[src/rtl/mmio_timer_resp.sv]
// Memory-mapped 9-bit prescaled countdown timer with a sticky expiry flag and interrupt.
// It decodes ADDR[8:7]==BASE and returns read data with one cycle of latency.
module mmio_timer_resp #(
  parameter int unsigned PRESCALE = 8,
  parameter logic [1:0]  BASE     = 2'b10
) (
  input  logic       clk,
  input  logic       rst,
  input  logic [8:0] addr,
  input  logic [8:0] wdata,
  input  logic       w,
  output logic [8:0] rdata,
  output logic       rd_hit,
  output logic       irq,
  output logic       tick
);

  localparam int unsigned PW = (PRESCALE > 2) ? $clog2(PRESCALE) : 1;

  typedef enum logic [1:0] {STOP, RUN, DONE} state_t;

  state_t         state, state_nxt;
  logic           en, ar, ie, flag;
  logic           en_nxt, ar_nxt, ie_nxt, flag_nxt;
  logic [8:0]     load, load_nxt;
  logic [8:0]     count, count_nxt;
  logic [PW-1:0]  presc, presc_nxt;
  logic [8:0]     rd_val;
  logic           sel, wr_ctrl, wr_load, wr_status;
  logic           unused_addr;

  assign sel         = (addr[8:7] == BASE);
  assign wr_ctrl     = w && sel && (addr[1:0] == 2'd0);
  assign wr_load     = w && sel && (addr[1:0] == 2'd1);
  assign wr_status   = w && sel && (addr[1:0] == 2'd3);
  assign unused_addr = ^addr[6:2];

  assign tick = (state == RUN) && (presc == PW'(PRESCALE - 1));
  assign irq  = flag & ie;

  always_comb begin
    state_nxt = state;
    en_nxt    = en;
    ar_nxt    = ar;
    ie_nxt    = ie;
    flag_nxt  = flag;
    load_nxt  = load;
    count_nxt = count;
    presc_nxt = '0;

    if (wr_status && wdata[0]) flag_nxt = 1'b0;
    if (wr_load) load_nxt = wdata;

    case (state)
      STOP: begin
        if (wr_load) count_nxt = wdata;
        if (wr_ctrl && wdata[0]) state_nxt = RUN;
      end
      RUN: begin
        presc_nxt = tick ? '0 : presc + 1'b1;
        if (tick) begin
          if (count != '0) begin
            count_nxt = count - 1'b1;
          end else begin
            // hardware set is evaluated after the W1C clear so it takes priority
            flag_nxt = 1'b1;
            if (ar) begin
              count_nxt = load;
            end else begin
              state_nxt = DONE;
              en_nxt    = 1'b0;
            end
          end
        end
        if (wr_ctrl) state_nxt = wdata[0] ? RUN : STOP;
      end
      DONE: begin
        if (wr_load) count_nxt = wdata;
        if (wr_ctrl && wdata[0]) state_nxt = RUN;
      end
      default: state_nxt = STOP;
    endcase

    // a software CTRL write overrides the hardware EN clear on expiry
    if (wr_ctrl) begin
      en_nxt = wdata[0];
      ar_nxt = wdata[1];
      ie_nxt = wdata[2];
    end
  end

  always_comb begin
    rd_val = '0;
    case (addr[1:0])
      2'd0: rd_val = {6'b0, ie, ar, en};
      2'd1: rd_val = load;
      2'd2: rd_val = count;
      2'd3: rd_val = {8'b0, flag};
      default: rd_val = '0;
    endcase
  end

  always_ff @(posedge clk) begin
    if (rst) begin
      state  <= STOP;
      en     <= 1'b0;
      ar     <= 1'b0;
      ie     <= 1'b0;
      flag   <= 1'b0;
      load   <= '0;
      count  <= '0;
      presc  <= '0;
      rdata  <= '0;
      rd_hit <= 1'b0;
    end else begin
      state  <= state_nxt;
      en     <= en_nxt;
      ar     <= ar_nxt;
      ie     <= ie_nxt;
      flag   <= flag_nxt;
      load   <= load_nxt;
      count  <= count_nxt;
      presc  <= presc_nxt;
      rdata  <= sel ? rd_val : '0;
      rd_hit <= sel;
    end
  end

endmodule

[config.mk]
export PLATFORM = asap7
export DESIGN_NAME = mmio_timer_resp
export DESIGN_NICKNAME = d
export VERILOG_FILES = /design/src/rtl/mmio_timer_resp.sv
export SDC_FILE = /design/constraint.sdc
export NUM_CORES = 1
export LEC_CHECK = 0
export BUFFER_PORTS_ARGS = -buffer_cell BUFx4_ASAP7_75t_R
export CAP_MARGIN = 5
export CORE_MARGIN = 1
export CORE_UTILIZATION = 55
export CORNER = TC
export DETAILED_ROUTE_END_ITERATION = 7
export PLACE_DENSITY = 0.9
export SETUP_SLACK_MARGIN = 50.0
export SLEW_MARGIN = 25
export SYNTH_ARGS = -nofsm -noshare
export SYNTH_HDL_FRONTEND = slang
export SYNTH_SLANG_ARGS = --single-unit
[constraint.sdc]
# times in ps, capacitances in fF
create_clock -name clk -period 790 [get_ports clk]
set_clock_uncertainty 10 [all_clocks]
set_input_delay 79 -clock clk [delete_from_list [all_inputs] [get_ports clk]]
set_output_delay 79 -clock clk [all_outputs]
set_load 2 [all_outputs]
* Word level (Yosys, flattened, before mapping)
Index checks and enable logic that the tools add are counted.
Storage, ports and cells: bits of input ports 21, word-level logic and storage cells 72, output and inout bits 12, bits in registers 37
Cells by class: add/sub/neg operators 2, equal/unequal tests 16, reductions and logical operators 19, mux-type cells 22, bitwise gates (word level) 3
Operators by type and width (count):
- two-way mux 9 bit | 4
- case mux 9 bit (4 select lines) | 1
- case mux 9 bit (2 select lines) | 1
- AND reduction 4 bit | 3
- two-way mux 1 bit | 10
- two-way mux 2 bit | 5
- != test 3 bit, second input constant | 3
- nonzero test 9 bit | 1
- subtractor 9 x 1 -> 9 bit, second input constant | 1
- == test 2 bit, second input constant | 4
- logical AND 1 bit | 7
- != test 2 x 1 -> 1 bit, second input constant | 3
- nonzero test 2 bit | 3
- == test 2 x 1 -> 1 bit, second input constant | 2
- logical NOT 2 bit | 2
- != test 2 bit, second input constant | 2
- case mux 2 bit (2 select lines) | 1
- OR reduction 2 bit | 2
- adder 3 x 1 -> 3 bit, second input constant | 1
- == test 3 bit, second input constant | 1
- != test 3 x 2 -> 1 bit, second input constant | 1
- OR reduction 3 bit | 1
- NOT 1 bit | 2
- AND 1 bit | 1

* Longest topological paths before layout
Gate-level depths: netlist of run 1.
word-level depth 8, depth in mapped cells 7, depth with buffers taken out 6

* Least setup slack after synthesis of run 1
Ideal clock, no wire load.
path type input to register, start input port addr[0], end register count[1], arrival 282.8 ps, data required time 759.6 ps, cell stages on the path 7, slack 476.8 ps, setup time 20.4 ps, path buffers 2, path through BUFx3 INVx2 OR5x1 BUFx3 OAI22x1 OA211x2 AO32x1
On the way: word-level cells in the longest chain between the ends 4
Ends and longest elaborated chain:
- start, declared | line 9 | input logic [8:0] addr,
- == test 2 x 1 -> 1 bit | line 34 | assign wr_load = w && sel && (addr[1:0] == 2'd1);
- logical AND 1 bit | line 34
- != test 2 x 1 -> 1 bit (no line)
- AND reduction 4 bit (no line)
- end signal, assigned | line 122 | count <= count_nxt;
- end, declared | line 26 | logic [8:0] count, count_nxt;
Every way passes these cells. A chain may end at the register's enable or synchronous reset.

* Worst setup path in the final report of run 1
start register state[1], end output port tick
On the way: word-level cells in the longest chain between the ends 2
Ends and longest elaborated chain:
- start, declared | line 22 | state_t state, state_nxt;
- start signal, assigned | line 116 | state <= state_nxt;
- == test 2 x 1 -> 1 bit | line 38 | assign tick = (state == RUN) && (presc == PW'(PRESCALE - 1));
- logical AND 1 bit | line 38
- end, declared | line 15 | output logic tick
Every way passes these cells.

==> reports/results.txt, run 1 <==
Status = finished, final reports clean
P&R area growth vs syn = 13.1%
Vias post-DR = 2023
Fin. max-slew vios = 0
Lkg Pwr = 0.0307 uW
Count of final hold-check violations = 0
Num rows = 26
Async SR Flop Fraction = 0
Nets = 266
Routed wire length = 491 um
Number of synthesized register bits = 37
Worst-Skew Late Latency = 53 ps
Mapped Nets = 245
ANT nets after route = 0
Vias in the first global route = 1897
Share of cells above drive strength 1 = 0.355
PwrDens = 3010 nW/um^2
Slew @ Worst Pin = 182 ps
Share of the synthesized area in the top cell type = 0.379
Hold WC Path Type = in2reg
Hold path startpoint = rst
Total congestion overflow = 0
Worst hold path depth = 2
Syn Inst Count = 224
Min Tclk post-route = 352 ps
I/O pin total = 33
Synth Area per Inst = 0.127 sq um
Drt pass-1 iters = 3
Clock sinks = 37
Worst R2R Setup Slack = 457 ps
N_diodes = 0
Port Buf Inserts = 27
Die X-Extent = 9.19 um
Top-count cell post-synth = DFFHQNx1
Top FF cell, synth = DFFHQNx1
YS warnings = 1
Drt drc = 0
Crit end category = primary output
Die area = 84.4 sq um
Vias per inst = 6.81
Worst r2r src = count[0]
Post-route non-filler standard cell count = 297
HPWL Detailed = 351 um
Power consumption = 96.8 uW
Maximum clock rate = 2840 MHz
Pin count of the biggest net entering global routing = 24
CP Launch Type = register
FF-to-FF End = count[1]
Max-cap violations = 0
WS Path Type = reg2out
Iter 0 DRT Violations = 51
Cell variety after synth = 30
Post-CTS Setup Inserts = 0
Routed WL per cell = 1.65 um
Worst ir drop on vdd = 0.000701 V
Setup Total Neg Slack = 0 ps
Core Footprint = 50.0 sq um
Clock slew at reported path FFs = 33 ps
TritonCTS Buffers = 5
Period utilization = 0.446
CP most frequent cell = INVx1
Clock tree buffer depth = 2
CTS resizes = 0
Placed instance count = 290
Mapped cell area = 28.4 sq um
Max_slew headroom = 0.432
Crit-path slowest cell = DFFHQNx1
Initial Util = 0.568
Crit-path max cell delay = 78 ps
WHS Endpoint = flag
Seq/Total Area, Yosys = 0.379
Commonest cells in the synthesized netlist = DFFHQNx1, INVx1, OA211x2
H-tree lvl count = 2
R2R cell count = 5
RePlAce Congestion = 0.481
CTS tree = done
Area leader, netlist = DFFHQNx1
Critical path arrival = 263 ps
Final setup violation count = 0
Worst-path maximum fanout = 6
Cell Chain, Critical Path = INVx1 -> OR5x1 -> INVx1 -> BUFx4
RSZ-0062 raised after global routing = no
Synth top area cells = DFFHQNx1, OA211x2, NAND2x1, OAI22x1, INVx1
Die H = 9.19 um
Root Driver = BUFx2
Worst Setup SP = state[1]
All-Layer GR Usage = 0.0745
Global-route wire length before repair = 820 um
Hold bufs inserted after CTS = 0
CP Data Required Time = 701 ps
## how the worst max path moves through the flow
stage,to,slack [ps],cells past startpoint
floorplan,count[1],477,7
global placement,count[7],390,6
detailed placement,count[7],390,6
CTS,tick,438,4
global route,tick,429,4
finish,tick,438,4
## metrics by stage
step / hold slack [ps] / util / worst slack, ps / area (sq um)
finish: 37.7 / 0.642 / 438 / 32.1
global route: 33.7 / 0.642 / 429 / 32.1
CTS: 36.1 / 0.642 / 438 / 32.1
detailed placement: 58.9 / 0.631 / 390 / 31.6
global placement: 58.1 / 0.631 / 390 / 31.6
floorplan: 54.3 / - / 477 / 28.4
## flip-flops by register name, summed over array words and instances, names as in the netlist, 2 cells and up
signal / cells
count: 9
rdata: 9
state: 2
load: 9
presc: 3
## placed cells by master, fill, tap and decap left out, types with 10 or more instances in the layout
cell type	count
AND2x2	13
AND3x1	12
AO21x1	10
BUFx4	27
DFFHQNx1	37
INVx1	29
NAND2x1	18
NOR2x1	10
OA211x2	21
## worst max-delay path: cells and delay by family (launching register included)
kind	cells	cell delay, ps
buf+inv	3	70
flops	1	78
simple gates	1	62
## layout make-up
class	count	area (sq um)
sequential	37	10.8
clock buffer	7	0.554
inverter	31	1.39
timing repair buffer	27	2.76
multi-input combinational	143	15.1
fill	269	17.9
tap	52	1.52
## routing by layer
layer | GRT usage | wire length (um)
M5 | 0.0255 | 15
M4 | 0.0278 | 42
M2 | 0.164 | 188
M3 | 0.145 | 245
M6 | 0 | 0
M7 | 0 | 0
## logic make-up (layout without fill, tap and decap cells)
| family | count (synthesis) | count (layout) | synth area share |
|---|---|---|---|
| XOR/XNOR | 3 | 3 | 0.0169 |
| AO/OA/AOI/OAI | 62 | 62 | 0.254 |
| AND/OR/NAND/NOR | 78 | 78 | 0.262 |
| flip-flops | 37 | 37 | 0.379 |
| buffers and inverters | 44 | 65 | 0.0877 |
## report_power, final
group	switching (uW)	total (uW)	leakage, uW	internal [uW]
Combinational	6.28	12.2	0.0221	5.92
Clock	17.6	27.6	0.000546	9.99
Sequential	0.978	57.0	0.00812	56.1
Power figures use the tool's default switching activity.
==> inputs of run 2 (changes only) <==
CORE_UTILIZATION = 51   (was 55)
PLACE_DENSITY = 0.88   (was 0.9)
clock period = 290 ps   (was 790 ps; I/O delays follow)
==> reports/results.txt, run 2 (same netlist as run 1, synthesis figures left out) <==
Total congestion overflow = 0
Vias post-DR = 2266
Routed wire length = 572 um
CTS tree = done
P&R area growth vs syn = 24.9%
HPWL Detailed = 388 um
Period utilization = 0.950
N_diodes = 0
Die H = 9.47 um
Worst R2R Setup Slack = 15 ps
Drt pass-1 iters = 4
RSZ-0062 raised after global routing = yes
Clock tree buffer depth = 2
Lkg Pwr = 0.0372 uW
Max_slew headroom = 0.551
Design area = 35.5 sq um
Final setup violation count = 0
Post-route non-filler standard cell count = 336
Routed WL per cell = 1.70 um
CP Launch Type = register
Crit-path max cell delay = 62 ps
Crit end category = register
Die X-Extent = 9.47 um
Wl on M2 = 196 um
Setup Total Neg Slack = 0 ps
Final setup margin = 14.6 ps
Fillers = 243
Port Buf Inserts = 27
TritonCTS Buffers = 5
Crit-path slowest cell = DFFHQNx1
M4 Routed Length = 71 um
Fin. max-slew vios = 0
Vias per inst = 6.74
Dpl ws = 9.84 ps
Placed instance count = 308
Critical path arrival = 317 ps
Commonest non-fill, non-tap cells in the layout = DFFHQNx1, INVx1, BUFx4, BUFx3, OA211x2
Min Tclk post-route = 275 ps
WS Path Type = reg2reg
Pin count of the biggest net entering global routing = 24
M3 Wirelength = 281 um
Share of cells above drive strength 1 = 0.443
Clock slew at reported path FFs = 34 ps
Largest regs = count x9, load x9, rdata x9
Hold WC Path Type = in2reg
Core Footprint = 53.9 sq um
Worst ir drop on vdd = 0.00227 V
PwrDens = 7620 nW/um^2
Cell Chain, Critical Path = AND5x2 -> AND4x2 -> OAI22x1 -> OA211x2 -> AO32x1
Commonest non-fill, non-tap cell in the layout = DFFHQNx1
Clock sinks = 37
Drt drc = 0
Worst-path maximum fanout = 6
Vias in the first global route = 2044
Slew @ Worst Pin = 144 ps
CP Data Required Time = 331 ps
Initial Util = 0.527
Count of final hold-check violations = 0
Placed Area = 33.1 sq um
Status = finished, final reports clean
Die area = 89.6 sq um
I/O pin total = 33
Global-route wire length before repair = 928 um
Nets = 302
ANT nets after route = 0
All-Layer GR Usage = 0.0823
CP delay by family, top = simple AND/OR/NAND/NOR gates
Worst-Skew Late Latency = 53 ps
Iter 0 DRT Violations = 54
Num rows = 27
Max-cap violations = 0
RePlAce Congestion = 0.486
Maximum clock rate = 3630 MHz
Root Driver = BUFx2
H-tree lvl count = 2
CP bufs+invs = 0
## run 2: changes by cell type in the layout (fill, tap and decap cells not counted)
cell     previous run  this run
AND3x1             12        11
AND3x2              0         1
BUFx2               6        16
BUFx3               0        25
BUFx4              27        26
BUFx4f              1         0
BUFx6f              0         2
INVx1              29        28
INVx2               2         3
OA22x2              1         2
OAI22x1             9        10
## run 2: path summary, 6_finish.rpt
path                            startpoint        to  cells past startpoint
worst max-delay path              count[0]  count[1]                      5
worst min register to register          en        en                      2
worst max register to register    count[0]  count[1]                      5
worst min-delay path              wdata[0]   load[0]                      2
## run 2: layout make-up
cell class	count	area [sq um]	share of cell area
multi-input combinational	145	15.5	0.435
sequential	37	10.8	0.304
clock buffer	8	0.583	0.0164
inverter	31	1.40	0.0394
tap	54	1.57	0.0443
timing repair buffer	61	5.72	0.161
## run 2: repair_timing
action                                  CTS  global route
resized for setup                         4             0
endpoints found under the setup margin   11            13
setup buffers                             8             2
pin swaps                                11             6
cloned                                    2             0
endpoints found under the hold margin     4             8
hold buffers                              2             6
## run 2: through the flow
stage / total power, uW / hold WS (ps) / utilization
after floorplan: 187 / 38.4 / -
after global placement: 196 / 49.4 / 0.613
after detailed placement: 197 / 49.7 / 0.613
after CTS: 268 / 1.17 / 0.647
after global routing: 276 / 0.103 / 0.659
final: 271 / 2.57 / 0.659
## run 2: per-layer routing
layer / share of wire / up-vias / global-route usage
M7: 0 / - / 0
M6: 0 / 0 / 0
M5: 0.040 / 0 / 0.0261
M4: 0.12 / 25 / 0.0291
M3: 0.49 / 171 / 0.165
M2: 0.34 / 1170 / 0.180
M1: - / 900 / -
## run 2: report_power, final
part / switching, uW / internal (uW) / leakage, uW / total, uW
combinational: 20.0 / 20.0 / 0.0285 / 40.1
clock: 48.3 / 27.6 / 0.000546 / 76.0
sequential: 1.81 / 153 / 0.00812 / 154
total: 70.2 / 200 / 0.0372 / 271
==> inputs of run 3 (changes only) <==
BUFFER_PORTS_ARGS = not set   (was -buffer_cell BUFx4_ASAP7_75t_R)
CORE_UTILIZATION = 55   (was 51)
DONT_BUFFER_PORTS = 1   (was not set)
PLACE_DENSITY = 0.87   (was 0.88)
SLEW_MARGIN = 0   (was 25)
==> reports/results.txt, run 3 (same netlist as run 1, synthesis figures left out) <==
TritonCTS Buffers = 5
CTS tree = done
Vias in the first global route = 2088
Slew @ Worst Pin = 149 ps
Nets = 297
Core Footprint = 50.0 sq um
Root Driver = BUFx2
Crit-path max cell delay = 66 ps
Vias per inst = 6.93
WS Path Type = reg2reg
Worst ir drop on vdd = 0.00208 V
Status = finished, final reports clean
Commonest non-fill, non-tap cell in the layout = BUFx2
I/O pin total = 33
Pin count of the biggest net entering global routing = 24
Max_slew headroom = 0.534
P&R area growth vs syn = 22.5%
Critical path arrival = 319 ps
Die area = 84.4 sq um
Crit-path slowest cell = DFFHQNx1
Design area = 34.8 sq um
Die X-Extent = 9.19 um
All-Layer GR Usage = 0.0833
Routed WL per cell = 1.75 um
Iter 0 DRT Violations = 35
Hold WC Path Type = in2reg
Lkg Pwr = 0.0353 uW
Maximum clock rate = 3630 MHz
Global-route wire length before repair = 909 um
Final setup violation count = 0
Initial Util = 0.568
Worst-path maximum fanout = 8
Placed Area = 30.2 sq um
Port Buf Inserts = 0
Count of final hold-check violations = 0
Clock slew at reported path FFs = 38 ps
Worst-Skew Late Latency = 54 ps
Routed wire length = 575 um
Min Tclk post-route = 276 ps
ANT nets after route = 0
RSZ-0062 raised after global routing = yes
Fin. max-slew vios = 0
Largest regs = count x9, load x9, rdata x9
CP Launch Type = register
HPWL Detailed = 382 um
Commonest non-fill, non-tap cells in the layout = BUFx2, DFFHQNx1, INVx1, BUFx3, OA211x2
Period utilization = 0.951
Crit end category = register
RePlAce Congestion = 0.493
Drt drc = 0
N_diodes = 0
Setup Total Neg Slack = 0 ps
Total congestion overflow = 0
CP Data Required Time = 333 ps
Fillers = 236
Clock tree buffer depth = 2
Num rows = 26
Share of cells above drive strength 1 = 0.440
Die H = 9.19 um
H-tree lvl count = 2
Post-layout util = 0.696
PwrDens = 9380 nW/um^2
Vias post-DR = 2280
Max-cap violations = 0
Clock sinks = 37
Cell Chain, Critical Path = AND5x2 -> AND4x2 -> OAI22x1 -> OA211x2 -> AO32x1
Drt pass-1 iters = 2
[run 3: cell types whose count changed in the layout (fill, tap and decap cells not counted)]
cell / previous run / this run
BUFx10: 0 / 2
BUFx2: 16 / 40
BUFx24: 0 / 1
BUFx3: 25 / 22
BUFx4: 26 / 0
BUFx6f: 2 / 1
NAND3x1: 3 / 2
NAND3x2: 0 / 1
OA22x2: 2 / 1
OAI22x1: 10 / 9
[run 3: power by group]
part / internal (uW) / switching [uW] / total, uW
sequential: 153 / 1.88 / 154
combinational: 19.5 / 18.8 / 38.3
clock: 80.4 / 53.7 / 134
[run 3: area by class of cell]
type / count / area, sq um / area share
multi-input combinational: 143 / 15.3 / 0.439
sequential: 37 / 10.8 / 0.310
timing repair buffer: 58 / 4.62 / 0.133
tap: 52 / 1.52 / 0.0435
inverter: 31 / 1.40 / 0.0402
clock buffer: 8 / 1.21 / 0.0347
[run 3: worst paths after layout]
path	start	end	slack (ps)	cells after the start
setup / recovery	count[3]	count[1]	14	5
hold reg to reg	load[6]	rdata[6]	62	2
hold / removal	wdata[7]	count[7]	2	3
setup reg to reg	count[3]	count[1]	14	5
[run 3: timing repair]
item,in CTS,in global routing
hold endpoints to repair,25,9
pin swaps,5,3
gates resized for setup,3,2
cloned,0,0
setup endpoints to repair,12,13
hold buffers,26,9
setup buffers,5,2
[run 3: critical path, delay by kind of cell, from the launching register on]
family / cells / cell delay (ps)
AOI/OAI and AO/OA: 3 / 110
DFF: 1 / 66
and+or+nand+nor: 2 / 87
[run 3: through the flow]
stage                     hold WS, ps  worst slack [ps]  cells  total power (uW)
after floorplan                  38.4              2.69    224               187
after global placement           14.8              17.0    279               188
after detailed placement         14.9              16.8    279               188
after CTS                       -50.4              19.1    318               322
after global routing            0.493              8.74    329               332
final                            2.15              14.2    329               327
[run 3: per-layer routing]
layer | wire length (um) | up-vias | GRT usage | part of all wire
M6 | 0 | 0 | 0 | 0
M5 | 24 | 0 | 0.0350 | 0.042
M2 | 201 | 1202 | 0.171 | 0.35
M1 | - | 883 | - | -
M7 | 0 | - | 0 | 0
M3 | 288 | 173 | 0.171 | 0.50
M4 | 60 | 22 | 0.0283 | 0.10
